The PDK used here is IHP SG13G2 with a modified .lib file: the timing, capacitance and power values were changed, while the .lef, .gds and wire RC files are unchanged. All results below are for the modified .lib, and differ from what the original PDK gives.

## config.mk

```make
export PLATFORM = ihp-sg13g2
export DESIGN_NAME = digit_scan_controller
export DESIGN_NICKNAME = d
export VERILOG_FILES = /design/src/rtl/digit_scan_controller.sv
export SDC_FILE = /design/constraint.sdc
export NUM_CORES = 1
export LEC_CHECK = 0
export ABC_AREA = 1
export ABC_CLOCK_PERIOD_IN_PS = 1750
export BUFFER_PORTS_ARGS = -buffer_cell sg13g2_buf_2
export CAP_MARGIN = 20
export CORE_MARGIN = 20
export CORE_UTILIZATION = 53
export CTS_CLUSTER_SIZE = 6
export DETAILED_ROUTE_END_ITERATION = 7
export GPL_TIMING_DRIVEN = 0
export LIB_FILES = /design/modified/sg13g2_stdcell_typ_1p20V_25C.lib
export PLACE_DENSITY_LB_ADDON = 0.2
export SLEW_MARGIN = 30
export SYNTH_ARGS = -nofsm -noshare
export SYNTH_HDL_FRONTEND = slang
export SYNTH_SLANG_ARGS = --single-unit
export TNS_END_PERCENT = 50
```

## constraint.sdc

```tcl
create_clock -name clk -period 1.75 [get_ports clk]
set_input_delay 0.0875 -clock clk [delete_from_list [all_inputs] [get_ports clk]]
set_output_delay 0.0875 -clock clk [all_outputs]
set_load 0.02 [all_outputs]
```

## src/rtl/digit_scan_controller.sv

```systemverilog
// ---------------------------------------------------------------------------
// digit_scan_controller
//   Time-multiplexed digit scanner for N-digit 7-segment displays. It steps
//   through the enabled digits in ascending order. Each enabled digit is
//   driven for PRESCALE cycles. An all-off gap of BLANK_CYCLES cycles
//   separates consecutive digits to prevent ghosting.
//
// Ports
//   clk          in   1           system clock, rising edge
//   rst_n        in   1           asynchronous active-low reset
//   enable       in   1           1 = scan, 0 = display dark
//   digit_mask   in   NUM_DIGITS  bit i = 1 -> digit i participates in scan
//   dig_sel      out  SEL_W       index of the digit currently selected
//   digit        out  NUM_DIGITS  digit enable lines (polarity per ACTIVE_LOW)
//   slot_start   out  1           pulse on the first DRIVE cycle of a slot
//   frame_done   out  1           pulse on the last DRIVE cycle of the frame
// ---------------------------------------------------------------------------
module digit_scan_controller #(
    parameter int NUM_DIGITS   = 8,
    parameter int SEL_W        = 3,
    parameter int PRESCALE     = 50000,
    parameter int BLANK_CYCLES = 4,
    parameter int ACTIVE_LOW   = 1
) (
    input  logic                  clk,
    input  logic                  rst_n,
    input  logic                  enable,
    input  logic [NUM_DIGITS-1:0] digit_mask,
    output logic [SEL_W-1:0]      dig_sel,
    output logic [NUM_DIGITS-1:0] digit,
    output logic                  slot_start,
    output logic                  frame_done
);

    localparam int CNT_MAX = (PRESCALE > BLANK_CYCLES) ? PRESCALE : BLANK_CYCLES;
    localparam int CNT_W   = $clog2(CNT_MAX + 1);

    localparam logic [CNT_W-1:0] DRV_LOAD = CNT_W'(PRESCALE - 1);
    localparam logic [CNT_W-1:0] BLK_LOAD = CNT_W'((BLANK_CYCLES > 0) ? BLANK_CYCLES - 1 : 0);
    localparam logic [NUM_DIGITS-1:0] OFF = (ACTIVE_LOW != 0) ? {NUM_DIGITS{1'b1}}
                                                              : {NUM_DIGITS{1'b0}};

    typedef enum logic [1:0] {
        S_IDLE,
        S_BLANK,
        S_DRIVE
    } state_t;

    state_t                r_state;
    logic [CNT_W-1:0]      r_cnt;
    logic [SEL_W-1:0]      r_sel;
    logic [SEL_W-1:0]      r_next;      // digit for the following slot
    logic                  r_next_vld;  // mask was non-zero when r_next was chosen
    logic [NUM_DIGITS-1:0] r_digit;
    logic                  r_slot_start;
    logic                  r_frame_done;

    logic                  w_mask_any;
    logic [SEL_W-1:0]      w_low;
    logic [SEL_W-1:0]      w_la_base;
    logic [SEL_W:0]        w_above;
    logic [SEL_W-1:0]      w_la_next;
    logic                  w_la_wrap;

    // Lowest set bit of the mask. Returns 0 when the mask is empty.
    function automatic logic [SEL_W-1:0] f_lowest(input logic [NUM_DIGITS-1:0] m);
        logic [SEL_W-1:0] r;
        r = '0;
        for (int i = NUM_DIGITS - 1; i >= 0; i--)
            if (m[i]) r = SEL_W'(i);
        return r;
    endfunction

    // {found, index} of the lowest set bit strictly above b. Only indices
    // 0..NUM_DIGITS-1 are ever returned.
    function automatic logic [SEL_W:0] f_above(input logic [NUM_DIGITS-1:0] m,
                                               input logic [SEL_W-1:0]      b);
        logic [SEL_W:0] r;
        r = '0;
        for (int i = NUM_DIGITS - 1; i >= 0; i--)
            if (m[i] && (i > int'(b))) r = {1'b1, SEL_W'(i)};
        return r;
    endfunction

    // Digit-line pattern that drives exactly digit s.
    function automatic logic [NUM_DIGITS-1:0] f_drive(input logic [SEL_W-1:0] s);
        logic [NUM_DIGITS-1:0] oh;
        oh    = '0;
        oh[s] = 1'b1;
        return (ACTIVE_LOW != 0) ? ~oh : oh;
    endfunction

    // Look ahead to choose the next slot. frame_done is a registered output
    // that must appear on the last DRIVE cycle, so the next digit is decided
    // on the edge that enters that cycle. The mask sampled on that edge is
    // the slot-end sample. The base is the digit whose last cycle comes next:
    //   IDLE            -> first digit of a fresh scan (PRESCALE = 1 only)
    //   BLANK           -> r_sel (PRESCALE = 1 only)
    //   DRIVE, cnt = 0  -> r_next (back-to-back slots, PRESCALE = 1)
    //   DRIVE, cnt = 1  -> r_sel
    always_comb begin
        w_mask_any = |digit_mask;
        w_low      = f_lowest(digit_mask);
        case (r_state)
            S_IDLE:  w_la_base = w_low;
            S_DRIVE: w_la_base = (r_cnt == '0) ? r_next : r_sel;
            default: w_la_base = r_sel;
        endcase
        w_above   = f_above(digit_mask, w_la_base);
        w_la_wrap = ~w_above[SEL_W];
        w_la_next = w_above[SEL_W] ? w_above[SEL_W-1:0] : w_low;
    end

    always_ff @(posedge clk or negedge rst_n) begin
        if (!rst_n) begin
            r_state      <= S_IDLE;
            r_cnt        <= '0;
            r_sel        <= '0;
            r_next       <= '0;
            r_next_vld   <= 1'b0;
            r_digit      <= OFF;
            r_slot_start <= 1'b0;
            r_frame_done <= 1'b0;
        end else begin
            r_slot_start <= 1'b0;
            r_frame_done <= 1'b0;
            if (!enable) begin
                // Go dark at once. dig_sel keeps its last value.
                r_state    <= S_IDLE;
                r_cnt      <= '0;
                r_next_vld <= 1'b0;
                r_digit    <= OFF;
            end else begin
                case (r_state)
                    S_IDLE: begin
                        r_digit <= OFF;
                        if (w_mask_any) begin
                            r_sel <= w_low;
                            if (BLANK_CYCLES > 0) begin
                                r_state <= S_BLANK;
                                r_cnt   <= BLK_LOAD;
                            end else begin
                                r_state      <= S_DRIVE;
                                r_cnt        <= DRV_LOAD;
                                r_digit      <= f_drive(w_low);
                                r_slot_start <= 1'b1;
                                if (PRESCALE == 1) begin
                                    r_next       <= w_la_next;
                                    r_next_vld   <= w_mask_any;
                                    r_frame_done <= w_mask_any & w_la_wrap;
                                end
                            end
                        end
                    end

                    S_BLANK: begin
                        if (r_cnt == '0) begin
                            r_state      <= S_DRIVE;
                            r_cnt        <= DRV_LOAD;
                            r_digit      <= f_drive(r_sel);
                            r_slot_start <= 1'b1;
                            if (PRESCALE == 1) begin
                                r_next       <= w_la_next;
                                r_next_vld   <= w_mask_any;
                                r_frame_done <= w_mask_any & w_la_wrap;
                            end
                        end else begin
                            r_cnt <= r_cnt - 1'b1;
                        end
                    end

                    S_DRIVE: begin
                        if (r_cnt == '0) begin
                            // Slot end. Use the decision latched on the previous edge.
                            if (!r_next_vld) begin
                                r_state <= S_IDLE;
                                r_digit <= OFF;
                            end else begin
                                r_sel <= r_next;
                                if (BLANK_CYCLES > 0) begin
                                    r_state <= S_BLANK;
                                    r_cnt   <= BLK_LOAD;
                                    r_digit <= OFF;
                                end else begin
                                    r_cnt        <= DRV_LOAD;
                                    r_digit      <= f_drive(r_next);
                                    r_slot_start <= 1'b1;
                                    if (PRESCALE == 1) begin
                                        r_next       <= w_la_next;
                                        r_next_vld   <= w_mask_any;
                                        r_frame_done <= w_mask_any & w_la_wrap;
                                    end
                                end
                            end
                        end else begin
                            r_cnt <= r_cnt - 1'b1;
                            // Entering the final cycle of this slot.
                            if ((PRESCALE > 1) && (r_cnt == CNT_W'(1))) begin
                                r_next       <= w_la_next;
                                r_next_vld   <= w_mask_any;
                                r_frame_done <= w_mask_any & w_la_wrap;
                            end
                        end
                    end

                    default: begin
                        r_state <= S_IDLE;
                        r_digit <= OFF;
                        r_cnt   <= '0;
                    end
                endcase
            end
        end
    end

    assign dig_sel    = r_sel;
    assign digit      = r_digit;
    assign slot_start = r_slot_start;
    assign frame_done = r_frame_done;

endmodule

```

## ihp-sg13g2_excerpts/config.mk

```make
# Some lines of ihp-sg13g2/config.mk
# A value set with ?= is a default, which the design's own settings replace.
export DONT_USE_CELLS += \
sg13g2_lgcp_1 \
sg13g2_sighold \
sg13g2_slgcp_1 \
sg13g2_dfrbp_2
export IO_PLACER_V ?= Metal2
export IO_PLACER_H ?= Metal3
export CORE_MARGIN ?= 17.5
export PLACE_DENSITY ?= 0.65
export MIN_ROUTING_LAYER    ?= Metal2
export MAX_ROUTING_LAYER    ?= Metal5
```

## ihp-sg13g2_excerpts/tech.lef

```lef
# Some lines of ihp-sg13g2/lef/sg13g2_tech.lef
LAYER Metal2
  TYPE ROUTING ;
  DIRECTION VERTICAL ;
  PITCH 0.48 ;
  WIDTH 0.20 ;
END Metal2
LAYER Metal3
  TYPE ROUTING ;
  DIRECTION HORIZONTAL ;
  PITCH 0.42 ;
  WIDTH 0.20 ;
END Metal3
LAYER Metal4
  TYPE ROUTING ;
  DIRECTION VERTICAL ;
  PITCH 0.48 ;
  WIDTH 0.20 ;
END Metal4
LAYER Metal5
  TYPE ROUTING ;
  DIRECTION HORIZONTAL ;
  PITCH 0.42 ;
  WIDTH 0.20 ;
END Metal5
# Some lines of ihp-sg13g2/lef/sg13g2_stdcell.lef
SITE CoreSite
  CLASS CORE ;
  SIZE 0.48 BY 3.78 ;
END CoreSite
```

## ihp-sg13g2_excerpts/setRC.tcl

```tcl
# Some lines of ihp-sg13g2/setRC.tcl
# Resistance in kohm and capacitance in pF, per um of wire. Final timing uses extracted values instead.
set_layer_rc -layer Metal2 -resistance 2.53519E-03 -capacitance 1.69121E-04
set_layer_rc -layer Metal3 -resistance 1.54329E-03 -capacitance 1.82832E-04
set_layer_rc -layer Metal4 -resistance 6.31424E-04 -capacitance 1.66454E-04
set_layer_rc -layer Metal5 -resistance 6.84051E-04 -capacitance 8.57431E-05
set_wire_rc -signal -resistance 2.07259E-03 -capacitance 1.73072E-04
set_wire_rc -clock -resistance 2.48603E-03 -capacitance 1.44812E-04
```

## ihp-sg13g2_excerpts/modified/cells.lib

```liberty
/* modified .lib (not the original values) */
/* An excerpt, not the whole library; the values are the modified ones that the flow read. It holds,
   for a selection of cell families, the type with the most instances after synthesis of run 1. It
   also covers part of the worst setup path after layout of run 1. Delay tables are given for some
   arcs of that path, cut to the rows and columns near its slews and loads. Further tables are
   examples, with their first few index points only. Other cells, attributes and tables are omitted.
   */
/* /design/modified/sg13g2_stdcell_typ_1p20V_25C.lib (modified) */
library (sg13g2_stdcell_typ_1p20V_25C) {
  delay_model : table_lookup;
  capacitive_load_unit (1,pf);
  leakage_power_unit : "1pW";
  time_unit : "1ns";
  voltage_unit : "1V";
  nom_voltage : 1.2;
  power_lut_template (POWER_7x7ds1) {
    variable_1 : input_transition_time;
    variable_2 : total_output_net_capacitance;
  }
  lu_table_template (TIMING_DELAY_7x7ds1) {
    variable_1 : input_net_transition;
    variable_2 : total_output_net_capacitance;
  }
  power_lut_template (passive_POWER_7x1ds1) {
    variable_1 : input_transition_time;
  }
  cell (sg13g2_a21oi_1) {
    area : 9.072;
    cell_leakage_power : 83.5682;
    pin (Y) {
      direction : "output";
      function : "!((A1*A2)+B1)";
      timing () {
        related_pin : "A2";
        timing_sense : negative_unate;
        timing_type : combinational;
        cell_fall (TIMING_DELAY_7x7ds1) {
          index_1 ("0.0186, 0.0966");
          index_2 ("0.001, 0.0234");
          values ( \
            "0.039791, 0.125801", \
            "0.0659979, 0.159781" \
          );
        }
      }
    }
    pin (A1) {
      direction : "input";
      capacitance : 0.00217002;
    }
    pin (A2) {
      direction : "input";
      capacitance : 0.00219563;
    }
    pin (B1) {
      direction : "input";
      capacitance : 0.00207237;
    }
  }
  cell (sg13g2_and2_1) {
    area : 9.072;
    cell_leakage_power : 68.805;
    pin (X) {
      direction : "output";
      function : "(A*B)";
      timing () {
        related_pin : "A";
        timing_sense : positive_unate;
        timing_type : combinational;
        cell_rise (TIMING_DELAY_7x7ds1) {
          index_1 ("0.0186, 0.0966, 0.174");
          index_2 ("0.001, 0.0234, 0.039");
          values ( \
            "0.0749162, 0.152643, 0.202027", \
            "0.111291, 0.190117, 0.239415", \
            "0.13516, 0.21492, 0.264474" \
          );
        }
      }
    }
    pin (A) {
      direction : "input";
      capacitance : 0.00241543;
    }
    pin (B) {
      direction : "input";
      capacitance : 0.00240931;
    }
  }
  cell (sg13g2_buf_1) {
    area : 7.2576;
    pin (X) {
      direction : "output";
      function : "A";
      timing () {
        related_pin : "A";
        timing_sense : positive_unate;
        timing_type : combinational;
        cell_rise (TIMING_DELAY_7x7ds1) {
          index_1 ("0.0186, 0.0966, 0.174, 0.3294");
          index_2 ("0.001, 0.0234");
          values ( \
            "0.0661022, 0.153369", \
            "0.110356, 0.198473", \
            "0.138038, 0.227136", \
            "0.176768, 0.269596" \
          );
        }
      }
    }
    pin (A) {
      direction : "input";
      capacitance : 0.00169754;
    }
  }
  cell (sg13g2_buf_2) {
    area : 9.072;
    cell_leakage_power : 72.618;
    pin (X) {
      direction : "output";
      function : "A";
    }
    pin (A) {
      direction : "input";
      capacitance : 0.00196444;
    }
  }
  cell (sg13g2_dfrbpq_1) {
    area : 48.9888;
    cell_leakage_power : 239.943;
    pin (Q) {
      direction : "output";
      function : "IQ";
    }
    pin (CLK) {
      direction : "input";
      capacitance : 0.00227114;
      internal_power () {
        rise_power (passive_POWER_7x1ds1) {
          index_1 ("0.0186, 0.0966, 0.174");
          values ( \
            "0.00762229, 0.00735574, 0.00737396" \
          );
        }
      }
    }
    pin (D) {
      direction : "input";
      capacitance : 0.00116409;
    }
    pin (RESET_B) {
      direction : "input";
      capacitance : 0.00417106;
    }
    ff (IQ,IQN) {
      clear : "RESET_B'";
      clocked_on : "CLK";
      next_state : "D";
    }
  }
  cell (sg13g2_dfrbpq_2) {
    area : 50.8032;
    pin (Q) {
      direction : "output";
      function : "IQ";
      timing () {
        related_pin : "CLK";
        timing_sense : non_unate;
        timing_type : rising_edge;
        cell_fall (TIMING_DELAY_7x7ds1) {
          index_1 ("0.0186, 0.0966, 0.174");
          index_2 ("0.001, 0.0468");
          values ( \
            "0.1718, 0.236044", \
            "0.210504, 0.274674", \
            "0.236579, 0.300744" \
          );
        }
      }
    }
    pin (CLK) {
      direction : "input";
      capacitance : 0.00227883;
    }
    pin (D) {
      direction : "input";
      capacitance : 0.00116709;
    }
    pin (RESET_B) {
      direction : "input";
      capacitance : 0.00420719;
    }
    ff (IQ,IQN) {
      clear : "RESET_B'";
      clocked_on : "CLK";
      next_state : "D";
    }
  }
  cell (sg13g2_inv_1) {
    area : 5.4432;
    cell_leakage_power : 34.6518;
    pin (Y) {
      direction : "output";
      function : "!(A)";
      timing () {
        related_pin : "A";
        timing_sense : negative_unate;
        timing_type : combinational;
        cell_rise (TIMING_DELAY_7x7ds1) {
          index_1 ("0.0186, 0.0966, 0.174");
          index_2 ("0.001, 0.0234, 0.039");
          values ( \
            "0.0222099, 0.0916887, 0.138388", \
            "0.0430201, 0.137569, 0.186129", \
            "0.053416, 0.173912, 0.228136" \
          );
        }
      }
    }
    pin (A) {
      direction : "input";
      capacitance : 0.00246601;
    }
  }
  cell (sg13g2_nand2_1) {
    area : 7.2576;
    cell_leakage_power : 51.9972;
    pin (Y) {
      direction : "output";
      function : "!(A*B)";
    }
    pin (A) {
      direction : "input";
      capacitance : 0.00222217;
    }
    pin (B) {
      direction : "input";
      capacitance : 0.00229315;
    }
  }
  cell (sg13g2_nand3_1) {
    area : 9.072;
    pin (Y) {
      direction : "output";
      function : "!(A*B*C)";
      timing () {
        related_pin : "A";
        timing_sense : negative_unate;
        timing_type : combinational;
        cell_fall (TIMING_DELAY_7x7ds1) {
          index_1 ("0.0186, 0.0966, 0.174, 0.3294");
          index_2 ("0.001, 0.0234");
          values ( \
            "0.0571085, 0.234316", \
            "0.0902468, 0.282205", \
            "0.111323, 0.328028", \
            "0.14059, 0.404569" \
          );
        }
      }
    }
    pin (A) {
      direction : "input";
      capacitance : 0.00221742;
    }
    pin (B) {
      direction : "input";
      capacitance : 0.00231731;
    }
    pin (C) {
      direction : "input";
      capacitance : 0.00229396;
    }
  }
  cell (sg13g2_nor2_1) {
    area : 7.2576;
    cell_leakage_power : 39.8033;
    pin (Y) {
      direction : "output";
      function : "!(A+B)";
      internal_power () {
        related_pin : "B";
        rise_power (POWER_7x7ds1) {
          index_1 ("0.0186, 0.0966");
          index_2 ("0.001, 0.0234, 0.039");
          values ( \
            "0.00156733, 0.00186049, 0.00186224", \
            "0.0015088, 0.00168276, 0.00170768" \
          );
        }
      }
    }
    pin (A) {
      direction : "input";
      capacitance : 0.00246295;
    }
    pin (B) {
      direction : "input";
      capacitance : 0.00236444;
    }
  }
  cell (sg13g2_nor2_2) {
    area : 10.8864;
    pin (Y) {
      direction : "output";
      function : "!(A+B)";
      timing () {
        related_pin : "B";
        timing_sense : negative_unate;
        timing_type : combinational;
        cell_rise (TIMING_DELAY_7x7ds1) {
          index_1 ("0.0186, 0.0966");
          index_2 ("0.001, 0.0234, 0.039");
          values ( \
            "0.0425534, 0.136065, 0.198616", \
            "0.0706713, 0.182542, 0.246497" \
          );
        }
      }
    }
    pin (A) {
      direction : "input";
      capacitance : 0.00470069;
    }
    pin (B) {
      direction : "input";
      capacitance : 0.0045395;
    }
  }
  cell (sg13g2_o21ai_1) {
    area : 9.072;
    cell_leakage_power : 88.648;
    pin (Y) {
      direction : "output";
      function : "!((A1+A2)*B1)";
      timing () {
        related_pin : "A2";
        timing_sense : negative_unate;
        timing_type : combinational;
        cell_rise (TIMING_DELAY_7x7ds1) {
          index_1 ("0.0186, 0.0966");
          index_2 ("0.001, 0.0234");
          values ( \
            "0.0497112, 0.183909", \
            "0.0747128, 0.214193" \
          );
        }
      }
      internal_power () {
        related_pin : "B1";
        rise_power (POWER_7x7ds1) {
          index_1 ("0.0186, 0.0966, 0.174");
          index_2 ("0.001, 0.0234, 0.039");
          values ( \
            "0.00176066, 0.00229458, 0.00228666", \
            "0.00160122, 0.0020492, 0.00208971", \
            "0.00175537, 0.00189881, 0.00204057" \
          );
        }
      }
    }
    pin (A1) {
      direction : "input";
      capacitance : 0.00300068;
    }
    pin (A2) {
      direction : "input";
      capacitance : 0.00297313;
    }
    pin (B1) {
      direction : "input";
      capacitance : 0.00285657;
    }
  }
  cell (sg13g2_or2_1) {
    area : 9.072;
    cell_leakage_power : 44.809;
    pin (X) {
      direction : "output";
      function : "(A+B)";
      timing () {
        related_pin : "A";
        timing_sense : positive_unate;
        timing_type : combinational;
        cell_rise (TIMING_DELAY_7x7ds1) {
          index_1 ("0.0186, 0.0966, 0.174");
          index_2 ("0.001, 0.0234");
          values ( \
            "0.069331, 0.150479", \
            "0.115042, 0.196834", \
            "0.144521, 0.227383" \
          );
        }
      }
    }
    pin (A) {
      direction : "input";
      capacitance : 0.00244406;
    }
    pin (B) {
      direction : "input";
      capacitance : 0.00227415;
    }
  }
  cell (sg13g2_xnor2_1) {
    area : 14.5152;
    cell_leakage_power : 122.703;
    pin (Y) {
      direction : "output";
      function : "!(A^B)";
      timing () {
        related_pin : "A";
        timing_sense : non_unate;
        timing_type : combinational;
        cell_rise (TIMING_DELAY_7x7ds1) {
          index_1 ("0.0186, 0.0966, 0.174");
          index_2 ("0.001, 0.0234");
          values ( \
            "0.0718029, 0.246068", \
            "0.108158, 0.28853", \
            "0.130742, 0.325204" \
          );
        }
      }
    }
    pin (A) {
      direction : "input";
      capacitance : 0.00494718;
    }
    pin (B) {
      direction : "input";
      capacitance : 0.00447771;
    }
  }
}
```

Results with the modified .lib:
Use of the excerpt's cells after synthesis of run 1

Instances and area:

| cell                          | count | area (um2) |
|---|---|---|
| inv_1                         | 53    | 288.5 |
| o21ai_1                       | 43    | 390.1 |
| nor2_1                        | 43    | 312.1 |
| dfrbpq_1                      | 35    | 1714.6 |
| a21oi_1                       | 33    | 299.4 |
| nand2_1                       | 22    | 159.7 |
| nand3_1                       | 7     | 63.5 |
| nor2_2                        | 4     | 43.5 |
| and2_1                        | 2     | 18.1 |
| buf_2                         | 2     | 18.1 |
| xnor2_1                       | 1     | 14.5 |
| or2_1                         | 1     | 9.1 |
| types not in the excerpt (14) | 35    | 386.4 |
| total                         | 281   | 3717.6 |

Cell delays on the worst setup path of the routed design of run 1

With extracted wires. A load is pins plus wire; the timer also models wire resistance, so a delay can differ from the table's value at that load.

Kind: reg-to-reg
Launch clock arrival: 0.2896 ns

Arcs:

| cell     | arc    | edge in and out | wire delay to the input (ns) | input transition (ns) | load capacitance (pF) | cell delay (ns) | arrival at the output (ns) |
|---|---|---|---|---|---|---|---|
| dfrbpq_2 | CLK->Q | rise->fall      | 0.0000                       | 0.0471                | 0.0149                | 0.2054          | 0.4950 |
| nor2_2   | A->Y   | fall->rise      | 0.0002                       | 0.0369                | 0.0121                | 0.1078          | 0.6029 |
| nand3_1  | A->Y   | rise->fall      | 0.0002                       | 0.0923                | 0.0098                | 0.1636          | 0.7667 |
| nor2_1   | A->Y   | fall->rise      | 0.0001                       | 0.1422                | 0.0060                | 0.1455          | 0.9124 |
| nand3_1  | A->Y   | rise->fall      | 0.0000                       | 0.1158                | 0.0051                | 0.1315          | 1.0439 |
| buf_2    | A->X   | fall->fall      | 0.0001                       | 0.1030                | 0.0255                | 0.1765          | 1.2204 |
| nor2_2   | B->Y   | fall->rise      | 0.0006                       | 0.0697                | 0.0057                | 0.0833          | 1.3044 |
| a21oi_1  | A1->Y  | rise->fall      | 0.0000                       | 0.0679                | 0.0078                | 0.0811          | 1.3855 |
| a21oi_2  | A1->Y  | fall->rise      | 0.0001                       | 0.0631                | 0.0206                | 0.1060          | 1.4915 |
| buf_1    | A->X   | rise->rise      | 0.0003                       | 0.1022                | 0.0042                | 0.1251          | 1.6169 |
| buf_1    | A->X   | rise->rise      | 0.0000                       | 0.0398                | 0.0077                | 0.1043          | 1.7212 |
| a21oi_1  | A1->Y  | rise->fall      | 0.0000                       | 0.0540                | 0.0041                | 0.0608          | 1.7820 |
| o21ai_1  | B1->Y  | fall->rise      | 0.0000                       | 0.0449                | 0.0051                | 0.0421          | 1.8242 |
| a21oi_1  | A1->Y  | rise->fall      | 0.0000                       | 0.0740                | 0.0066                | 0.0786          | 1.9028 |
| o21ai_1  | A2->Y  | fall->rise      | 0.0001                       | 0.0588                | 0.0045                | 0.0838          | 1.9868 |
| a21oi_1  | A2->Y  | rise->fall      | 0.0000                       | 0.0713                | 0.0029                | 0.0651          | 2.0519 |

Arrival time: 2.0519 ns
Data required time: 1.9257 ns
Slack: -0.1262 ns

Results with the modified .lib:
==> metrics.txt, run 1 <==
status finished with violations; failing checks setup timing; latest clock arrival within the worst-skew pair 0.29 ns; max_cap viols 0; Clock Pin Slew Worst Setup and Hold Paths 0.05 ns; Seq/Total Area, Yosys 0.461; DR vias/cell 5.84; minimum clock period 1.88 ns; Starting Density 0.561; Post-Syn Nets 292; largest net degree at the start of global routing 9; share of layout cells above drive strength 1 0.248; IO Port Bufs 23; Critical Path Start Type flop; PD cells 615 nW/um2; Avg Cell Area, Syn 13.2 um2; die area 15300 um2; global-route wire length before repair 11.7 mm; Setup violations, final 15; n_diodes 0; Final period util 1.07; Finished Cell Area 4700 um2; Peak supply drop 5550 uV; CORE AREA 6630 um2; final wirelength 7.54 mm; clk buf depth 2; area delta synth->final 26.3%; Worst EP arrival 2.05 ns; tapcell count 0; post-synth top area share 0.461; Post-Synthesis Cells 281; CP Data Required Time 1.93 ns; Metal3 Routed Length 2.88 mm; Post-synth top flop dfrbpq_1; max-fanout violation count 0; via count 2189; number of synthesized register bits 35; fill cell count 322; placed cell area 3980 um2; Final WS setup -0.126 ns; DIE WIDTH 124 um; Final Power 2.89 mW; DPL Wire Length 5.23 mm; routed wl Metal4 364 um; Clock Sinks 35; Setup TNS -0.963 ns; Initial DRT Pass Iterations 4; CP Capture Type flop; initial antenna violation count 0; depth of the CTS H-tree 3; Final Hold Fails 0; DRT iter0 DRCs 111; DRC viols 0; clock buffer count from CTS 9; Root Buffer Master buf_4; Leak Pwr 88.7 nW; pins over their slew limit 0; total track usage 0.0667; Fmax 533 MHz; Metal2 WL 4.29 mm; Worst-Margin Slew 0.360 ns; CP Max Fanout 5; Post-synth top cells 53 x inv_1, 43 x nor2_1, 43 x o21ai_1, 35 x dfrbpq_1, 33 x a21oi_1; dominant cell by count in the synthesized netlist inv_1; gpl congestion 0.493; main area contributors after synthesis dfrbpq_1 46%, o21ai_1 10%, nor2_1 8.4%, a21oi_1 8.1%, inv_1 7.8%; number of global-route vias before repair 2014; Die Ht 124 um; type of the tightest min-delay check primary input to flop; pre-CTS setup slack -0.379 ns; cell taking the most area after synthesis dfrbpq_1; Synth Cell Area 3720 um2; final net count 383; CTS tree built; number of I/O pins 24; FP Rows 21; synth unique cells 26; unrepaired setup endpoints after global routing true; CP Class flop to flop; Syn. warnings 1; slew margin rel. 0.856; Worst Clk Skew 0.00410 ns; remaining antenna violation count 0; GRT Residual Overflow 0; WL per Instance 20.1 um
==> worst paths after layout <==
check,to,start,slack [ns],cells past startpoint
max in group asynchronous,r_cnt[7],rst_n,1.11,3
min in group asynchronous,r_next[2],rst_n,0.19,2
worst max register to register,r_next[0],r_cnt[7],-0.13,15
worst min-delay path,r_next_vld,enable,0.05,3
worst min register to register,r_cnt[8],r_cnt[8],0.29,2
worst max-delay path,r_next[0],r_cnt[7],-0.13,15
==> layout by cell type, fill, tap and decap left out, drive strengths merged <==
cell,Yosys,layout
and3,1,1
nand3b,1,1
a21o,2,2
xnor2,1,1
a22oi,2,2
inv,55,60
nor4,3,3
nand2,25,25
nand2b,1,1
dfrbpq,35,35
nor2,47,47
buf,2,91
or2,1,1
nor3,2,2
a21oi,36,36
nand4,9,9
nand3,7,7
and2,2,2
o21ai,43,43
nor2b,6,6
==> layout make-up <==
cell class              count  area [um2]  area share
plain buffers               2        32.7     0.00696
repair buffers             80         662       0.141
clock inverters             5        27.2     0.00580
flip-flops and latches     35        1730       0.368
multi-input cells         189        1800       0.383
inverters                  55         318      0.0676
clock buffers               9         131      0.0278
==> metrics by stage <==
stage / instances / utilization / hold slack, ns
after detailed placement: 312 / 0.601 / 0.271
after CTS: 362 / 0.673 / 0.0333
after global placement: 304 / 0.592 / 0.269
after global routing: 375 / 0.708 / 0.0631
final: 375 / 0.708 / 0.0541
after floorplan: 281 / - / 0.187
==> logic make-up (layout without fill, tap and decap cells) <==
family / Yosys count / in the layout / share of synthesized area
and+or+nand+nor: 105 / 105 / 0.239
AOI/OAI and AO/OA: 83 / 83 / 0.210
buffers and inverters: 57 / 151 / 0.0864
DFF: 35 / 35 / 0.461
xor gates and xnor gates: 1 / 1 / 0.00390
==> flip-flops by register name, summed over array words and instances (netlist names) <==
name        count
dig_sel         3
digit           8
frame_done      1
r_cnt          16
r_next          3
r_next_vld      1
r_state         2
slot_start      1
==> power by group <==
part	total (mW)	switching (mW)	internal, mW
sequential	1.06	0.0979	0.964
clock	0.345	0.158	0.188
combinational	1.48	0.875	0.605
==> critical path: stages, from the launching register on <==
cell and delay (ns):
dfrbpq_2 0.21, nor2_2 0.11, nand3_1 0.16, nor2_1 0.15
nand3_1 0.13, buf_2 0.18, nor2_2 0.08, a21oi_1 0.08
a21oi_2 0.11, buf_1 0.13, buf_1 0.10, a21oi_1 0.06
o21ai_1 0.04, a21oi_1 0.08, o21ai_1 0.08, a21oi_1 0.07
==> metal layers <==
| layer | GRT usage | vias to the layer above | part of all wire |
|---|---|---|---|
| Metal1 | - | 1135 | - |
| Metal2 | 0.187 | 974 | 0.57 |
| Metal3 | 0.0921 | 80 | 0.38 |
| Metal4 | 0 | 0 | 0.048 |
| Metal5 | 0 | - | 0 |
==> timing repair <==
| item | 4_1_cts | 5_1_grt |
|---|---|---|
| pin swaps | 14 | 19 |
| hold buffers | 0 | 0 |
| gates resized for setup | 16 | 34 |
| endpoints found under the hold margin | 0 | 0 |
| setup buffers | 37 | 22 |
| gates cloned | 0 | 0 |
| setup endpoints to repair | 32 | 32 |
(Power assumes the default switching activity.)
==> run 2, diff against run 1 <==
--- a/config.mk
+++ b/config.mk
@@ -16,6 +16,7 @@
 export GPL_TIMING_DRIVEN = 0
 export LIB_FILES = /design/modified/sg13g2_stdcell_typ_1p20V_25C.lib
 export PLACE_DENSITY_LB_ADDON = 0.2
+export REMOVE_ABC_BUFFERS = 1
 export SLEW_MARGIN = 30
 export SYNTH_ARGS = -nofsm -noshare
 export SYNTH_HDL_FRONTEND = slang
Results with the modified .lib:
==> run 2 against run 1 <==
Against the previous run:
- the flow still finishes with violations (setup timing)
- via count shrank 1.2%
- core utilization is 0.71 points lower
- critical path depth down 1
- register-to-register slack about the same
- design area shrank 1.0%
- sequential power hardly changed
- maximum frequency grew 0.40%
- sequential share of layout area is 0.37 points higher
- critical path type unchanged
- largest power group unchanged
- highest routed layer unchanged
==> metrics.txt, run 2 (synthesis results as in run 1) <==
status finished with violations; failing checks setup timing; Critical-path top delay cell dfrbpq_1; Largest register FFs 16; Final WS setup -0.119 ns; Sw Share 0.394; Final Hold Fails 0; Critical Path Start Type flop; die area 15300 um2; Psw 1.12 mW; final net count 376; DRT iter0 DRCs 141; WL per Instance 20.8 um; DRC viols 0; Root Buffer Master buf_4; Hold EP r_next_vld; clk buf depth 2; reg2reg path depth 14; share of layout cells above drive strength 1 0.250; global-route wire length before repair 12.0 mm; Metal3 Routed Length 3.33 mm; Finished Cell Area 4650 um2; DR vias/cell 5.88; remaining antenna violation count 0; fill cell count 342; Clock Pin Slew Worst Setup and Hold Paths 0.05 ns; Worst Clk Skew 0.00762 ns; total track usage 0.0684; worst hold path depth 3; placed cell area 3980 um2; Worst-Margin Slew 0.328 ns; CP peak stage delay 0.20 ns; worst hold start enable; register-to-register setup slack -0.12 ns; FP Rows 21; CP cell instances inv_1 > nand3_1 > nor2_2 > nand3_1 > buf_2 > nor2_2 > a21oi_2 > o21ai_1 > nand2_2 > a21oi_2 > nand2_2 > nor2_2 > nand2_1 > a21oi_1; DIE WIDTH 124 um; Setup violations, final 9; Setup TNS -0.461 ns; clock buffer count from CTS 9; CP Data Required Time 1.92 ns; FF-to-FF Start r_cnt[13]; CP Capture Type flop; IO Port Bufs 23; WHS 0.0609 ns; GRT Residual Overflow 0; gpl congestion 0.496; depth of the CTS H-tree 3; Clock Sinks 35; unrepaired setup endpoints after global routing true; CP dominant cell by count nor2_2; CP Class flop to flop; number of I/O pins 24; Starting Density 0.561; Final period util 1.07; Leak Pwr 88.3 nW; Die Ht 124 um; slew margin rel. 0.869; largest net degree at the start of global routing 9; n_diodes 0; initial antenna violation count 0; CTS tree built; Gate power share 0.497; area delta synth->final 25.0%; Fmax 535 MHz; max-fanout violation count 0; latest clock arrival within the worst-skew pair 0.29 ns; CORE AREA 6630 um2; Final Power 2.84 mW; number of global-route vias before repair 2069; via count 2163; most common cell after layout, fill and taps aside inv_1; largest register by flop count r_cnt; pins over their slew limit 0; max_cap viols 0; commonest cells after routing, fill and taps aside 54 x inv_1, 45 x buf_1, 43 x o21ai_1, 34 x nor2_1, 28 x dfrbpq_1; worst r2r dst r_next[1]; CP Max Fanout 5; Initial DRT Pass Iterations 4; type of the tightest min-delay check primary input to flop; DPL Wire Length 5.07 mm; Worst EP arrival 2.04 ns; sequential power share 0.377; internal power 1.72 mW; minimum clock period 1.87 ns; clock share of power 0.126; Peak supply drop 3380 uV; routed wl Metal4 372 um; PD cells 611 nW/um2; DR top layer Metal4; final wirelength 7.67 mm; Metal2 WL 3.97 mm; tapcell count 0; pre-CTS setup slack -0.655 ns
run 2: metal layers:
metal | vias to the layer above | track usage
Metal5 | - | 0
Metal4 | 0 | 0.00182
Metal3 | 69 | 0.103
Metal2 | 976 | 0.179
Metal1 | 1118 | -
run 2: timing repair:
item,CTS,global route
pin swaps,10,20
endpoints found under the setup margin,32,32
setup buffers,30,18
hold buffers,0,0
resized for setup,25,25
run 2: cell type report:
class / count / area, um2 / share of cell area
Timing Repair Buffer: 75 / 642 / 0.138
Clock buffer: 9 / 131 / 0.0281
Multi-Input combinational cell: 189 / 1810 / 0.389
Clock inverter: 5 / 27.2 / 0.00585
Sequential cell: 35 / 1730 / 0.372
Inverter: 55 / 314 / 0.0675
run 2: power by group through the flow:
| stage | clock (mW) | sequential [mW] | combinational (mW) |
|---|---|---|---|
| floorplan | 0 | 1.06 | 0.636 |
| global placement | 0 | 1.06 | 0.878 |
| detailed placement | 0 | 1.07 | 0.917 |
| CTS | 0.364 | 1.06 | 1.17 |
| global route | 0.406 | 1.09 | 1.59 |
| finish | 0.357 | 1.07 | 1.41 |
run 2: critical path: cells and delay by family (launching register included):
kind | cells | cell delay [ns]
buf+inv | 2 | 0.23
simple gates | 8 | 0.98
flops | 1 | 0.20
compound gates | 4 | 0.33
run 2: worst max path at each step:
| stage | start | endpoint | slack, ns |
|---|---|---|---|
| 5_1_grt | r_cnt[1] | r_next[1] | -0.27 |
| 3_3_place_gp | r_cnt[0] | r_cnt[2] | -0.72 |
| 4_1_cts | r_cnt[8] | r_next[1] | -0.03 |
| 2_1_floorplan | r_cnt[0] | r_cnt[8] | -0.10 |
| 6_report | r_cnt[13] | r_next[1] | -0.12 |
| 3_5_place_dp | r_cnt[0] | digit[1] | -0.65 |
run 2: metrics by stage:
stage / cells / utilization
2_1_floorplan: 279 / -
3_3_place_gp: 302 / 0.589
3_5_place_dp: 312 / 0.600
4_1_cts: 354 / 0.669
5_1_grt: 368 / 0.701
6_report: 368 / 0.701
==> run 3, diff against run 2 <==
--- a/config.mk
+++ b/config.mk
@@ -17,6 +17,7 @@
 export LIB_FILES = /design/modified/sg13g2_stdcell_typ_1p20V_25C.lib
 export PLACE_DENSITY_LB_ADDON = 0.2
 export REMOVE_ABC_BUFFERS = 1
+export SKIP_LAST_GASP = 1
 export SLEW_MARGIN = 30
 export SYNTH_ARGS = -nofsm -noshare
 export SYNTH_HDL_FRONTEND = slang
Results with the modified .lib:
==> run 3 against run 2 <==
Against the previous run:
- clock-buffer cell count unchanged
- maximum frequency is 0.46% lower
- hold slack improved by 0.0031 ns
- worst setup slack worse by 0.0086 ns
- combinational power is essentially flat
- register-to-register slack barely moved
- clock power about the same
- die area unchanged
- non-clock buffer count stayed put
- core utilization is essentially flat
- the run still ends with setup timing unresolved
- sequential share of layout area is essentially flat
==> metrics.txt, run 3 (synthesis results as in run 1) <==
multi-input logic area 1810 um2; IO Port Bufs 23; slew margin rel. 0.870; minimum clock period 1.88 ns; Sequential Area 1730 um2; Final period util 1.07; Final Hold Fails 0; CP Data Required Time 1.92 ns; DR vias/cell 5.88; Die Ht 124 um; WL per Instance 20.9 um; unrepaired setup endpoints after global routing true; DRT iter0 DRCs 146; DIE WIDTH 124 um; Worst-Margin Slew 0.327 ns; Worst EP arrival 2.04 ns; CP Class flop to flop; CORE AREA 6630 um2; Final WS setup -0.127 ns; CTS tree built; Peak supply drop 3380 uV; Cells after DPL 312; n_diodes 0; CP Capture Type flop; number of I/O pins 24; Setup violations, final 9; failing checks setup timing; final net count 376; Clock Sinks 35; Metal3 Routed Length 3.32 mm; most common cell after layout, fill and taps aside inv_1; status finished with violations; die area 15300 um2; via count 2162; routed wl Metal4 370 um; Starting Density 0.561; Worst Clk Skew 0.00790 ns; latest clock arrival within the worst-skew pair 0.29 ns; Root Buffer Master buf_4; share of layout cells above drive strength 1 0.247; max_cap viols 0; pins over their slew limit 0; Setup TNS -0.534 ns; Clock Pin Slew Worst Setup and Hold Paths 0.05 ns; largest net degree at the start of global routing 9; clk buf depth 2; FP Rows 21; GRT Residual Overflow 0; total track usage 0.0684; global-route wire length before repair 12.0 mm; DPL Wire Length 5.07 mm; Final Non-Filler Cells 368; Initial DRT Pass Iterations 4; tapcell count 0; Critical Path Start Type flop; Metal2 WL 3.97 mm; clock buffer count from CTS 9; CP Max Fanout 5; number of global-route vias before repair 2067; fill cell count 341; pre-CTS setup slack -0.655 ns; final wirelength 7.68 mm; depth of the CTS H-tree 3; type of the tightest min-delay check primary input to flop; gpl congestion 0.496; remaining antenna violation count 0; commonest cells after routing, fill and taps aside 54 x inv_1, 46 x buf_1, 43 x o21ai_1, 34 x nor2_1, 28 x dfrbpq_1; largest register by flop count r_cnt; area delta synth->final 25.0%; Fmax 533 MHz; max-fanout violation count 0; Leak Pwr 88.5 nW; PD cells 611 nW/um2; DRC viols 0; initial antenna violation count 0; Largest register FFs 16
[run 3: critical path, stage by stage, from the launching register on]
cell	delay [ns]
dfrbpq_1	0.20
inv_1	0.06
nand3_1	0.19
nor2_2	0.13
nand3_1	0.15
buf_2	0.17
nor2_2	0.10
a21oi_2	0.06
o21ai_1	0.12
nand2_2	0.14
a21oi_2	0.08
nand2_2	0.10
nor2_2	0.11
nand2_1	0.08
a21oi_1	0.07
[run 3: per-stage QoR]
step                utilization  hold slack [ns]  area [um2]  power, mW
floorplan                     -            0.187        3700       1.70
global placement          0.589            0.275        3910       1.94
detailed placement        0.600            0.274        3980       1.99
CTS                       0.668           0.0367        4430       2.60
global route              0.701           0.0438        4650       3.08
finish                    0.701           0.0640        4650       2.84
[run 3: power by group]
| group | internal [mW] | switching, mW |
|---|---|---|
| Clock | 0.188 | 0.168 |
| Sequential | 0.964 | 0.106 |
| Combinational | 0.568 | 0.843 |
[run 3: worst paths after layout]
| kind | start | endpoint | slack, ns | depth (start not counted) |
|---|---|---|---|---|
| max in group asynchronous | rst_n | digit[4] | 0.90 | 4 |
| worst min-delay path | enable | r_next_vld | 0.06 | 3 |
| worst max-delay path | r_cnt[13] | r_next[1] | -0.13 | 14 |
| min in group asynchronous | rst_n | r_cnt[15] | 0.19 | 2 |
| worst max register to register | r_cnt[13] | r_next[1] | -0.13 | 14 |
| worst min register to register | digit[3] | digit[3] | 0.30 | 2 |
[run 3: layout make-up]
cell class | instances | area share
inverter | 55 | 0.0676
timing repair buffer | 75 | 0.138
sequential | 35 | 0.372
clock inverter | 5 | 0.00586
clock buffer | 9 | 0.0281
multi-input combinational | 189 | 0.389
[run 3: per-layer routing]
| layer | vias to the layer above | part of all wire | GRT usage |
|---|---|---|---|
| Metal1 | 1117 | - | - |
| Metal2 | 976 | 0.52 | 0.179 |
| Metal3 | 66 | 0.43 | 0.103 |
| Metal4 | 3 | 0.048 | 0.00182 |
| Metal5 | - | 0.0025 | 0 |
[run 3: repair_timing]
| action | CTS | global route |
|---|---|---|
| gates resized for setup | 24 | 25 |
| hold endpoints to repair | 0 | 0 |
| setup endpoints to repair | 32 | 32 |
| hold buffers | 0 | 0 |
| pin swaps | 10 | 20 |
| setup buffers | 30 | 18 |
